<file path="src/rtl/vend_ctrl_mc.sv">
// ---------------------------------------------------------------------------
// vend_ctrl_mc
// Vending controller with three coin channels, an internal credit
// accumulator and internal cycle timers. Sequences IDLE -> COIN -> VEND ->
// REFUND and pays change back one CHANGE_UNIT pulse at a time.
//
// Ports
//   clk            in   clock
//   rst            in   asynchronous, active-high reset
//   coin_i[2:0]    in   per-channel coin-accepted pulses (1 cycle each)
//   buy_i          in   purchase request pulse
//   withdraw_i     in   refund request pulse
//   price_i        in   product price, sampled when buy_i is accepted
//   credit_o       out  current credit
//   state_o[1:0]   out  0 IDLE, 1 COIN, 2 VEND, 3 REFUND
//   dispense_o     out  product dispense strobe (VEND_CYC cycles)
//   change_o       out  change-hopper pulse, one CHANGE_UNIT each
//   coin_reject_o  out  1-cycle pulse: coin blocked or would overflow
//   short_o        out  1-cycle pulse: buy rejected for insufficient credit
//
// Optional build macro VEND_AUDIT_EN adds:
//   vend_cnt_o[15:0]          accepted purchases, wrapping
//   revenue_o[CREDIT_W+15:0]  sum of accepted prices, wrapping
//
// All outputs come straight from flops. Timer parameters larger than
// 2^TMR_W-1 (or smaller than 1) stop elaboration.
// ---------------------------------------------------------------------------
module vend_ctrl_mc #(
   parameter int CREDIT_W    = 8,
   parameter int COIN0_VAL   = 1,
   parameter int COIN1_VAL   = 2,
   parameter int COIN2_VAL   = 5,
   parameter int CHANGE_UNIT = 1,
   parameter int TMR_W       = 16,
   parameter int VEND_CYC    = 8,
   parameter int CHANGE_CYC  = 4,
   parameter int TIMEOUT_CYC = 100
) (
   input  logic                clk,
   input  logic                rst,
   input  logic [2:0]          coin_i,
   input  logic                buy_i,
   input  logic                withdraw_i,
   input  logic [CREDIT_W-1:0] price_i,
   output logic [CREDIT_W-1:0] credit_o,
   output logic [1:0]          state_o,
   output logic                dispense_o,
   output logic                change_o,
   output logic                coin_reject_o,
   output logic                short_o
`ifdef VEND_AUDIT_EN
   ,
   output logic [15:0]         vend_cnt_o,
   output logic [CREDIT_W+15:0] revenue_o
`endif
);

   localparam logic [1:0] ST_IDLE   = 2'd0;
   localparam logic [1:0] ST_COIN   = 2'd1;
   localparam logic [1:0] ST_VEND   = 2'd2;
   localparam logic [1:0] ST_REFUND = 2'd3;

   localparam longint      TMR_MAX    = (longint'(1) << TMR_W) - 1;
   localparam logic [31:0] CREDIT_MAX = 32'((64'd1 << CREDIT_W) - 64'd1);

   // Terminal timer values: a state is left on the edge that ends the cycle
   // in which the timer holds its *_LAST value.
   localparam logic [TMR_W-1:0] TO_LAST   = TMR_W'(TIMEOUT_CYC - 1);
   localparam logic [TMR_W-1:0] VEND_LAST = TMR_W'(VEND_CYC - 1);
   localparam logic [TMR_W-1:0] CHG_LAST  = TMR_W'(CHANGE_CYC - 1);

   localparam logic [CREDIT_W-1:0] CHG_UNIT = CREDIT_W'(CHANGE_UNIT);

   generate
      if (TIMEOUT_CYC < 1 || VEND_CYC < 1 || CHANGE_CYC < 1 ||
          longint'(TIMEOUT_CYC) > TMR_MAX || longint'(VEND_CYC) > TMR_MAX ||
          longint'(CHANGE_CYC) > TMR_MAX) begin : g_cfg_err
         $error("vend_ctrl_mc: timer parameter out of range for TMR_W");
      end
   endgenerate

   // Credit value of one cycle's coin pulses; several channels may fire at once.
   function automatic logic [31:0] coin_value(input logic [2:0] c);
      logic [31:0] s;
      s = '0;
      if (c[0]) s = s + 32'(COIN0_VAL);
      if (c[1]) s = s + 32'(COIN1_VAL);
      if (c[2]) s = s + 32'(COIN2_VAL);
      return s;
   endfunction

   // One change pulse removes min(CHANGE_UNIT, credit), never wrapping below 0.
   function automatic logic [CREDIT_W-1:0] change_deduct(input logic [CREDIT_W-1:0] c);
      if (c < CHG_UNIT) return '0;
      else              return c - CHG_UNIT;
   endfunction

   logic [1:0]          state_q,   state_d;
   logic [CREDIT_W-1:0] credit_q,  credit_d;
   logic [TMR_W-1:0]    tmr_q,     tmr_d;
   logic                dispense_q, dispense_d;
   logic                change_q,   change_d;
   logic                reject_q,   reject_d;
   logic                short_q,    short_d;

   logic                coin_any;
   logic [31:0]         coin_sum;
   logic [31:0]         credit_sum;
   logic                coin_ovf;
   logic                coin_ok;
   logic [CREDIT_W-1:0] credit_coin;

   // Coin arithmetic is done in 32 bits so overflow past the credit width is
   // visible; an overflowing cycle rejects every coin in it.
   always_comb begin
      coin_any    = |coin_i;
      coin_sum    = coin_value(coin_i);
      credit_sum  = 32'(credit_q) + coin_sum;
      coin_ovf    = credit_sum > CREDIT_MAX;
      coin_ok     = coin_any && !coin_ovf;
      credit_coin = coin_ok ? credit_sum[CREDIT_W-1:0] : credit_q;
   end

   always_comb begin
      state_d    = state_q;
      credit_d   = credit_q;
      tmr_d      = tmr_q;
      dispense_d = 1'b0;
      change_d   = 1'b0;
      reject_d   = 1'b0;
      short_d    = 1'b0;

      case (state_q)
         ST_IDLE: begin
            // Buttons are ignored here; only a coin starts a session.
            tmr_d = '0;
            if (coin_ok) begin
               credit_d = credit_coin;
               state_d  = ST_COIN;
            end else if (coin_any) begin
               reject_d = 1'b1;
            end
         end

         ST_COIN: begin
            // Coins in this cycle are credited before the price comparison.
            credit_d = credit_coin;
            reject_d = coin_any && coin_ovf;
            if (withdraw_i) begin
               state_d = ST_REFUND;
               tmr_d   = '0;
            end else if (buy_i) begin
               tmr_d = '0;
               if (credit_coin >= price_i) begin
                  credit_d   = credit_coin - price_i;
                  state_d    = ST_VEND;
                  dispense_d = 1'b1;
               end else begin
                  short_d = 1'b1;
               end
            end else if (coin_any) begin
               tmr_d = '0;
            end else if (tmr_q == TO_LAST) begin
               state_d = ST_REFUND;
               tmr_d   = '0;
            end else begin
               tmr_d = tmr_q + TMR_W'(1);
            end
         end

         ST_VEND: begin
            // Strobe was raised on the entry edge; hold it for VEND_CYC cycles.
            reject_d = coin_any;
            if (tmr_q == VEND_LAST) begin
               tmr_d   = '0;
               state_d = (credit_q == '0) ? ST_IDLE : ST_REFUND;
            end else begin
               tmr_d      = tmr_q + TMR_W'(1);
               dispense_d = 1'b1;
            end
         end

         ST_REFUND: begin
            // Zero credit (on entry or after the last pulse) exits next edge.
            reject_d = coin_any;
            if (credit_q == '0) begin
               state_d = ST_IDLE;
               tmr_d   = '0;
            end else if (tmr_q == CHG_LAST) begin
               change_d = 1'b1;
               credit_d = change_deduct(credit_q);
               tmr_d    = '0;
            end else begin
               tmr_d = tmr_q + TMR_W'(1);
            end
         end

         default: begin
            state_d = ST_IDLE;
            tmr_d   = '0;
         end
      endcase
   end

   always_ff @(posedge clk or posedge rst) begin
      if (rst) begin
         state_q    <= ST_IDLE;
         credit_q   <= '0;
         tmr_q      <= '0;
         dispense_q <= 1'b0;
         change_q   <= 1'b0;
         reject_q   <= 1'b0;
         short_q    <= 1'b0;
      end else begin
         state_q    <= state_d;
         credit_q   <= credit_d;
         tmr_q      <= tmr_d;
         dispense_q <= dispense_d;
         change_q   <= change_d;
         reject_q   <= reject_d;
         short_q    <= short_d;
      end
   end

   assign credit_o      = credit_q;
   assign state_o       = state_q;
   assign dispense_o    = dispense_q;
   assign change_o      = change_q;
   assign coin_reject_o = reject_q;
   assign short_o       = short_q;

`ifdef VEND_AUDIT_EN
   logic [15:0]          vend_cnt_q;
   logic [CREDIT_W+15:0] revenue_q;
   logic                 buy_ok;

   // Same acceptance condition as the COIN-state buy branch above.
   assign buy_ok = (state_q == ST_COIN) && !withdraw_i && buy_i &&
                   (credit_coin >= price_i);

   always_ff @(posedge clk or posedge rst) begin
      if (rst) begin
         vend_cnt_q <= '0;
         revenue_q  <= '0;
      end else if (buy_ok) begin
         vend_cnt_q <= vend_cnt_q + 16'd1;
         revenue_q  <= revenue_q + {16'd0, price_i};
      end
   end

   assign vend_cnt_o = vend_cnt_q;
   assign revenue_o  = revenue_q;
`endif

endmodule

</file>
<file path="config.mk">
export PLATFORM = ihp-sg13g2
export DESIGN_NAME = vend_ctrl_mc
export DESIGN_NICKNAME = d
export VERILOG_FILES = /design/src/rtl/vend_ctrl_mc.sv
export SDC_FILE = /design/constraint.sdc
export NUM_CORES = 1
export LEC_CHECK = 0
export BUFFER_PORTS_ARGS = -buffer_cell sg13g2_buf_4
export CAP_MARGIN = 0
export CORE_MARGIN = 35
export CORE_UTILIZATION = 50
export CTS_BUF_LIST = sg13g2_buf_2 sg13g2_buf_4 sg13g2_buf_8
export CTS_CLUSTER_DIAMETER = 50
export DETAILED_ROUTE_END_ITERATION = 10
export HOLD_SLACK_MARGIN = 0.05
export PLACE_DENSITY = 0.71
export SLEW_MARGIN = 20
export SYNTH_ARGS = -nofsm -noshare
export SYNTH_HDL_FRONTEND = slang
export SYNTH_SLANG_ARGS = --single-unit
</file>
<file path="constraint.sdc">
create_clock -name clk -period 3.7 [get_ports clk]
set_clock_uncertainty 0.15 [all_clocks]
set_input_delay 0 -clock clk [delete_from_list [all_inputs] [get_ports clk]]
set_output_delay 0 -clock clk [all_outputs]
set_load 0.02 [all_outputs]
</file>
==> qor.yml, run 1 <==
avgSynthCellArea_um2: 12.8
run_status: "finished clean"
cts_resized: 0
wl_um: 10800
dpl.cell_count: 407
numCtsBuffers: 9
required_ns: 3.67
grt_use_total_pct: 5.12
relSlewSlack_pct: 83.3
leakage_nw: 258
final_cells: 430
period_needed_ns: 3.05
fin_crit_sh_pct: 82.5
syn_inst: 376
critPathKind: "reg2reg"
clock_sinks: 30
coreArea_um2: 9250
cts_buffer_depth: 2
htreeDepth: 3
clkTransAtPathRegs_ns: 0.04
area_delta_synth_final_pct: 14.9
wl_metal2_um: 5870
synth_area_leaders: "dfrbpq_1, nor2_1, a21oi_1"
ys_warn_count: 1
yosys.area.top_type: "dfrbpq_1"
antenna_found_initial: 0
hold_viol_final: 0
setup_tns_ns: 0
mostFrequentLayoutCells: "nor2_1, buf_4, o21ai_1, a21oi_1, nand2_1"
fmax_ghz: 0.328
finalSetupViolCount: 0
dr.first_iter.drc_count: 177
dp_hpwl_um: 8560
power.density_nw_per_um2: 307
rsz0062_at_grt: "false"
cts_setup_buffers: 0
fill_cells: 527
ys_types: 33
route.metal4.wl_um: 392
first_pass_iters: 4
tightest_slew_ns: 0.419
drive_gt1_share_pct: 9.77
syn_nets: 391
vias: 2810
cts_root_buffer: "buf_4"
die_w_um: 168
hp-class: "reg2reg"
ant_nets: 0
via_per_inst: 6.53
drc: 0
grt_pass1_vias: 2750
insertion_delay_ns: 0.22
synth_area_um2: 4820
drv_cap: 0
die_y_um: 168
drv_slew: 0
arrival_ns: 3.02
final_common_cell: "nor2_1"
ys_seq_elements: 30
io_buffers: 28
grt_pass1_wl_um: 17200
cts_tree: "done"
antenna_cells: 0
ys_seq_area_share_pct: 30.5
ios: 29
dieArea_um2: 28300
vdd_drop_max_uv: 3790
initial_utilization_pct: 52.1
wl_per_cell_um: 25.0
worstSetupEndpointType: "flip-flop"
wl_metal3_um: 4500
place_congestion: 0.477
fin_nets: 445
n_tap_cell: 0
cp-start-kind: "flip-flop"
grt_overflow_total: 0
synth_top_area_share_pct: 30.5
hold_buffers: 12
drv_fanout: 0
crit_fanout: 8
grt_start_max_net_pins: 9
rows: 25
-- kinds of logic (layout without fill, tap and decap cells) --
family | count (synthesis) | after routing | synth area share [%]
buf+inv | 33 | 87 | 5.42
flops | 30 | 30 | 30.5
simple gates | 186 | 186 | 34.4
mux | 5 | 5 | 1.88
xor+xnor | 26 | 26 | 7.83
compound gates | 96 | 96 | 20.0
-- area by class of cell --
type	instances	area, um^2	share of cell area, %
Clock buffer	9	131	2.36
Clock inverter	2	10.9	0.196
Timing Repair Buffer	63	769	13.9
Inverter	13	70.8	1.28
Sequential cell	30	1470	26.5
Multi-Input combinational cell	313	3090	55.8
-- routing by layer --
| metal | global-route usage [%] | part of all wire [%] | up-vias |
|---|---|---|---|
| Metal1 | - | - | 1461 |
| Metal2 | 13.3 | 55 | 1279 |
| Metal3 | 7.73 | 42 | 70 |
| Metal4 | 0 | 3.6 | 0 |
| Metal5 | 0 | 0 | - |
-- cell usage after synthesis (all sizes together) --
cell and instances:
a21o 8, nor2 51, and3 4, buf 20
or3 5, mux2 5, and4 1, nand3b 6
nand2 34, nor2b 3, or4 4, and2 12
inv 13, o21ai 35, dfrbpq 30, nand3 19
nor3 17, or2 3, nand2b 14, xor2 13
a22oi 9, xnor2 13, nand4 6, a21oi 36
nor4 7, a221oi 8
-- flip-flops by register name, indices dropped and copies added, names as in the netlist --
register	count
change_o	1
tmr_q	16
state_o	2
coin_reject_o	1
dispense_o	1
short_o	1
credit_o	8
-- critical path: stages, from the launching register on --
cell	delay, ns
dfrbpq_1	0.24
buf_1	0.20
a22oi_1	0.16
nor4_1	0.26
a21oi_1	0.23
nand2_1	0.09
xor2_1	0.25
a221oi_1	0.16
a221oi_1	0.41
nor2_2	0.14
a21o_1	0.14
dlygate4sd3_1	0.39
a21o_1	0.12
-- through the flow --
stage | area (um^2) | hold WS (ns) | util (%) | worst slack [ns] | power [mW]
3_5_place_dp | 5200 | 0.0873 | 56.2 | 1.03 | 1.52
5_1_grt | 5540 | 0.194 | 59.9 | 0.466 | 1.81
3_3_place_gp | 5200 | 0.0859 | 56.2 | 1.04 | 1.51
6_report | 5540 | 0.183 | 59.9 | 0.649 | 1.70
4_1_cts | 5540 | 0.177 | 59.9 | 0.673 | 1.70
2_1_floorplan | 4820 | -0.00385 | - | 1.53 | 1.26
-- power by group --
group | internal [mW] | switching [mW]
clock network | 0.0903 | 0.0788
registers | 0.557 | 0.0721
logic | 0.356 | 0.549
-- path summary, 6_finish.rpt --
path	startpoint	end	slack, ns	depth (start not counted)
min	tmr_q[0]	tmr_q[0]	0.18	1
min reg2reg	tmr_q[0]	tmr_q[0]	0.18	1
max	credit_o[2]	state_o[1]	0.65	12
max reg2reg	credit_o[2]	state_o[1]	0.65	12
min in group asynchronous	rst	short_o	0.34	3
max in group asynchronous	rst	tmr_q[3]	2.39	6
Power figures use the tool's default switching activity.
==> run 2: changes to the inputs <==
Settings changed: PLACE_DENSITY 0.71 to 0.74.
Clock period 3.7 ns to 2.8 ns, I/O delays scaled along.
==> qor.yml, run 2 (same netlist as run 1, synthesis figures left out) <==
grt_pass1_vias: 2713  # -1.3%
largest_register: "tmr_q"
via_per_inst: 6.49  # -0.62%
area_delta_synth_final_pct: 15.2
ios: 29  # unchanged
dpl_cell_area_um2: 5220  # +0.28%
setup_tns_ns: 0  # unchanged
wl_um: 10600  # -1.2%
cp-start-kind: "flip-flop"
coreArea_um2: 9250  # unchanged
die_w_um: 168  # unchanged
die_y_um: 168  # unchanged
antenna_found_initial: 0  # unchanged
worstSetupEndpointType: "flip-flop"
final_common_cell: "nor2_1"
drv_slew: 0  # unchanged
fin_crit_sh_pct: 92.7  # +10 points
ant_nets: 0  # unchanged
wl_per_cell_um: 24.7  # -1.4%
fill_cells: 536  # +1.7%
relSlewSlack_pct: 84.5  # +1.2 points
final_area_um2: 5560  # +0.26%
required_ns: 2.75  # -0.92 ns
fin_nets: 446  # +0.22%
arrival_ns: 2.55  # -0.47 ns
cp_top_family: "simple AND/OR/NAND/NOR gates"
leakage_nw: 256  # -0.57%
initial_utilization_pct: 52.1  # unchanged
drv_cap: 0  # unchanged
drc: 0  # unchanged
numCtsBuffers: 9  # unchanged
hp-class: "in2reg"
multi_input_area_um2: 3110  # +0.53%
grt_pass1_wl_um: 16800  # -1.8%
hold_viol_final: 0  # unchanged
critPathKind: "reg2reg"
clkTransAtPathRegs_ns: 0.04  # about the same
grt_use_total_pct: 5.01  # -0.10 points
tightest_slew_ns: 0.389  # -0.0300 ns
insertion_delay_ns: 0.22  # about the same
largest_reg_flops: 16  # unchanged
place_congestion: 0.464  # -2.8%
n_tap_cell: 0  # unchanged
rsz0062_at_grt: "false"
crit_fanout: 7  # -1
first_pass_iters: 4  # unchanged
cts_tree: "done"
antenna_cells: 0  # unchanged
mostFrequentLayoutCells: "nor2_1, buf_4, o21ai_1, a21oi_1, nand2_1"
cp_num_buf_inv: 3  # +1
cts_root_buffer: "buf_4"
power.density_nw_per_um2: 404  # +32%
period_needed_ns: 2.60  # -0.455 ns
cp_slowest_stage_delay_ns: 0.38  # -0.03 ns
vias: 2799  # -0.39%
dr.first_iter.drc_count: 164  # -7.3%
dieArea_um2: 28300  # unchanged
io_buffers: 28  # unchanged
htreeDepth: 3  # unchanged
vdd_drop_max_uv: 4460  # +18%
slowest_stage: "dlygate4sd3_1"
fmax_ghz: 0.385  # +18%
cp_cell_sequence: "buf_1, or4_1, or4_1, nor2_2, or2_2, nor4_2, or2_1, buf_1, and3_1, o21ai_1, a21oi_1, dlygate4sd3_1"
run_status: "finished clean"
cts_buffer_depth: 2  # unchanged
dp_hpwl_um: 8520  # -0.51%
cts_setup_buffers: 0  # unchanged
drv_fanout: 0  # unchanged
seq_area_um2: 1470  # unchanged
grt_overflow_total: 0  # unchanged
finalSetupViolCount: 0  # unchanged
clock_sinks: 30  # unchanged
rows: 25  # unchanged
drive_gt1_share_pct: 10.4  # +0.67 points
grt_start_max_net_pins: 9  # unchanged
==> run 2: cell types whose count changed in the layout (fill, tap and decap cells not counted) <==
cell / before / now
nor4_1: 7 / 6
nor2_2: 1 / 2
nor4_2: 0 / 1
nor2_1: 50 / 49
buf_1: 23 / 25
dlygate4sd3_1: 12 / 11
or2_1: 3 / 2
or2_2: 0 / 1
==> run 2: area by class of cell <==
cell class / count / share of cell area [%]
clock inverters: 2 / 0.196
inverters: 13 / 1.27
multi-input cells: 313 / 55.9
repair buffers: 64 / 13.8
flip-flops and latches: 30 / 26.5
clock buffers: 9 / 2.35
==> run 2: where the power goes <==
group	switching [mW]	internal, mW
sequential	0.0898	0.736
clock	0.102	0.119
combinational	0.723	0.477
==> run 2: per-layer routing <==
layer   GRT usage (%)  wire (um)  vias up
Metal1              -          -     1460
Metal2           13.5       5950     1241
Metal3           7.20       4160       98
Metal4         0.0309        528        0
Metal5              0          0        -
==> run 2: tightest hold or removal path, cell delays in order <==
cell and delay, ns:
buf_4 0.07, inv_1 0.06, xnor2_1 0.10, nand4_1 0.06, nand3b_1 0.08
==> run 2: path summary, 6_finish.rpt <==
check,cells after the start,from,slack [ns],to
max in group asynchronous,5,rst,1.69,tmr_q[11]
min,5,price_i[5],0.05,credit_o[5]
max,12,credit_o[2],0.20,credit_o[7]
max reg2reg,12,credit_o[2],0.20,credit_o[7]
min in group asynchronous,3,rst,0.31,credit_o[7]
min reg2reg,1,tmr_q[0],0.18,tmr_q[0]
==> run 2: timing repair <==
| action | 4_1_cts | 5_1_grt |
|---|---|---|
| resized for setup | 0 | 3 |
| setup endpoints to repair | 0 | 1 |
| hold buffers | 11 | 0 |
| endpoints found under the hold margin | 17 | 0 |
==> run 2: metrics by stage <==
step / hold WS, ns / util (%) / total power, mW / instances / setup slack (ns)
2_1_floorplan: -0.00385 / - / 1.67 / 376 / 0.633
3_3_place_gp: 0.0861 / 56.4 / 1.99 / 409 / 0.406
3_5_place_dp: 0.0874 / 56.4 / 2.01 / 409 / 0.361
4_1_cts: 0.0509 / 59.9 / 2.24 / 431 / 0.0387
5_1_grt: 0.0900 / 60.0 / 2.41 / 431 / 0.0463
6_report: 0.0539 / 60.0 / 2.25 / 431 / 0.204
==> run 3: changes to the inputs <==
==> constraint.sdc (replaced) <==
create_clock -name clk -period 2.8 [get_ports clk]
set_clock_uncertainty 0.15 [all_clocks]
set_input_delay 0.14 -clock clk [delete_from_list [all_inputs] [get_ports clk]]
set_output_delay 0.14 -clock clk [all_outputs]
set_load 0.02 [all_outputs]
==> qor.yml, run 3 (same netlist as run 1, synthesis figures left out) <==
hold_buffers: 3  # -8
die_y_um: 168  # unchanged
first_pass_iters: 4  # unchanged
dpl_cell_area_um2: 5230  # +0.14%
arrival_ns: 2.51  # -0.04 ns
coreArea_um2: 9250  # unchanged
io_buffers: 28  # unchanged
place_congestion: 0.464  # +0.13%
insertion_delay_ns: 0.23  # about the same
numCtsBuffers: 9  # unchanged
cts_setup_buffers: 0  # unchanged
slowest_stage: "a221oi_1"
use_metal2_pct: 13.9  # +0.39 points
drive_gt1_share_pct: 9.91  # -0.54 points
hold_viol_final: 0  # unchanged
antenna_found_initial: 0  # unchanged
vdd_drop_max_uv: 2710  # -39%
antenna_cells: 0  # unchanged
min_path_cells: 4  # -1
rows: 25  # unchanged
cts_tree: "done"
clock_sinks: 30  # unchanged
metal3_usage_pct: 7.32  # +0.12 points
drv_slew: 0  # unchanged
cts_root_buffer: "buf_4"
drv_fanout: 0  # unchanged
dpl.cell_count: 410  # +0.24%
run_status: "finished clean"
regToRegStartpoint: "credit_o[6]"
cts_resized: 0  # unchanged
die_w_um: 168  # unchanged
r2r_cells: 10  # -2
worstSetupEndpointType: "flip-flop"
grt_pass1_wl_um: 17000  # +0.81%
power.density_nw_per_um2: 415  # +2.6%
setup_tns_ns: 0  # unchanged
drc: 0  # unchanged
startpoint: "credit_o[6]"
tightest_slew_ns: 0.427  # +0.0372 ns
fin_crit_sh_pct: 91.3  # -1.5 points
critPathKind: "reg2reg"
initial_utilization_pct: 52.1  # unchanged
largest_reg_flops: 16  # unchanged
leakage_nw: 265  # +3.5%
finalSetupViolCount: 0  # unchanged
grt_start_max_net_pins: 9  # unchanged
htreeDepth: 3  # unchanged
mostFrequentLayoutCells: "nor2_1, buf_4, o21ai_1, a21oi_1, nand2_1"
hp-class: "in2reg"
period_needed_ns: 2.56  # -0.0409 ns
hold_slack_ns: 0.0966  # +0.0427 ns
cp_num_buf_inv: 0  # -3
required_ns: 2.76  # about the same
final_cells: 424  # -1.6%
area_delta_synth_final_pct: 12.3
crit_fanout: 6  # -1
via_per_inst: 6.74  # +3.8%
cp_top_family: "compound AO/OA/AOI/OAI gates"
largest_register: "tmr_q"
dp_hpwl_um: 8590  # +0.82%
grt_overflow_total: 0  # unchanged
clkTransAtPathRegs_ns: 0.04  # about the same
final_common_cell: "nor2_1"
cp-start-kind: "flip-flop"
hp-start: "withdraw_i"
grt_use_total_pct: 5.13  # +0.11 points
gr-usage-metal4_pct: 0  # -0.031 points
n_tap_cell: 0  # unchanged
cp.depth: 10  # -2
ant_nets: 0  # unchanged
grt_pass1_vias: 2665  # -1.8%
wl_per_cell_um: 25.5  # +3.6%
dr.first_iter.drc_count: 258  # +57%
wl_um: 10800  # +1.9%
cp_slowest_stage_delay_ns: 0.42  # +0.04 ns
final_area_um2: 5420  # -2.5%
relSlewSlack_pct: 83.0  # -1.5 points
fin_nets: 439  # -1.6%
fmax_ghz: 0.391  # +1.6%
busiest_layer: "Metal2"
ios: 29  # unchanged
dieArea_um2: 28300  # unchanged
rsz0062_at_grt: "false"
vias: 2859  # +2.1%
cts_buffer_depth: 2  # unchanged
drv_cap: 0  # unchanged
cp_cell_sequence: "nand3_1, nor4_1, a21oi_1, nand2_1, xor2_1, a221oi_1, a221oi_1, nor2_2, a21o_1, a21o_1"
[run 3: worst paths after layout]
path | endpoint | slack [ns]
worst min register to register | tmr_q[0] | 0.17
max in group asynchronous | tmr_q[1] | 1.76
worst max register to register | state_o[1] | 0.24
worst min-delay path | state_o[0] | 0.1
worst max-delay path | state_o[1] | 0.24
min in group asynchronous | tmr_q[11] | 0.40
[run 3: where the power goes]
| group | internal, mW | total [mW] | switching [mW] |
|---|---|---|---|
| logic | 0.467 | 1.21 | 0.743 |
| clock network | 0.119 | 0.222 | 0.102 |
| registers | 0.736 | 0.815 | 0.0793 |
[run 3: metrics by stage]
stage / power, mW / utilization, % / setup slack (ns)
after floorplan: 1.67 / - / 0.633
after global placement: 1.99 / 56.5 / 0.328
after detailed placement: 2.01 / 56.5 / 0.302
after CTS: 2.25 / 58.5 / 0.302
after global routing: 2.40 / 58.5 / 0.0333
final: 2.25 / 58.5 / 0.245
[run 3: final cells by class]
type,instances,area (um^2)
fillers,528,3840
flip-flops and latches,30,1470
multi-input cells,313,3090
clock buffers,9,131
inverters,13,70.8
repair buffers,57,644
clock inverters,2,10.9
[run 3: worst reg2reg max path, delay by kind of cell, from the launching register on]
kind,cells,stage delay [ns]
and+or+nand+nor,4,0.74
xor gates and xnor gates,1,0.27
AOI/OAI and AO/OA,5,1.05
DFF,1,0.24
[run 3: metal layers]
layer,part of all wire (%),up-vias,routed length [um]
Metal1,-,1449,-
Metal2,54,1309,5900
Metal3,40,101,4350
Metal4,5.4,0,580
Metal5,0,-,0
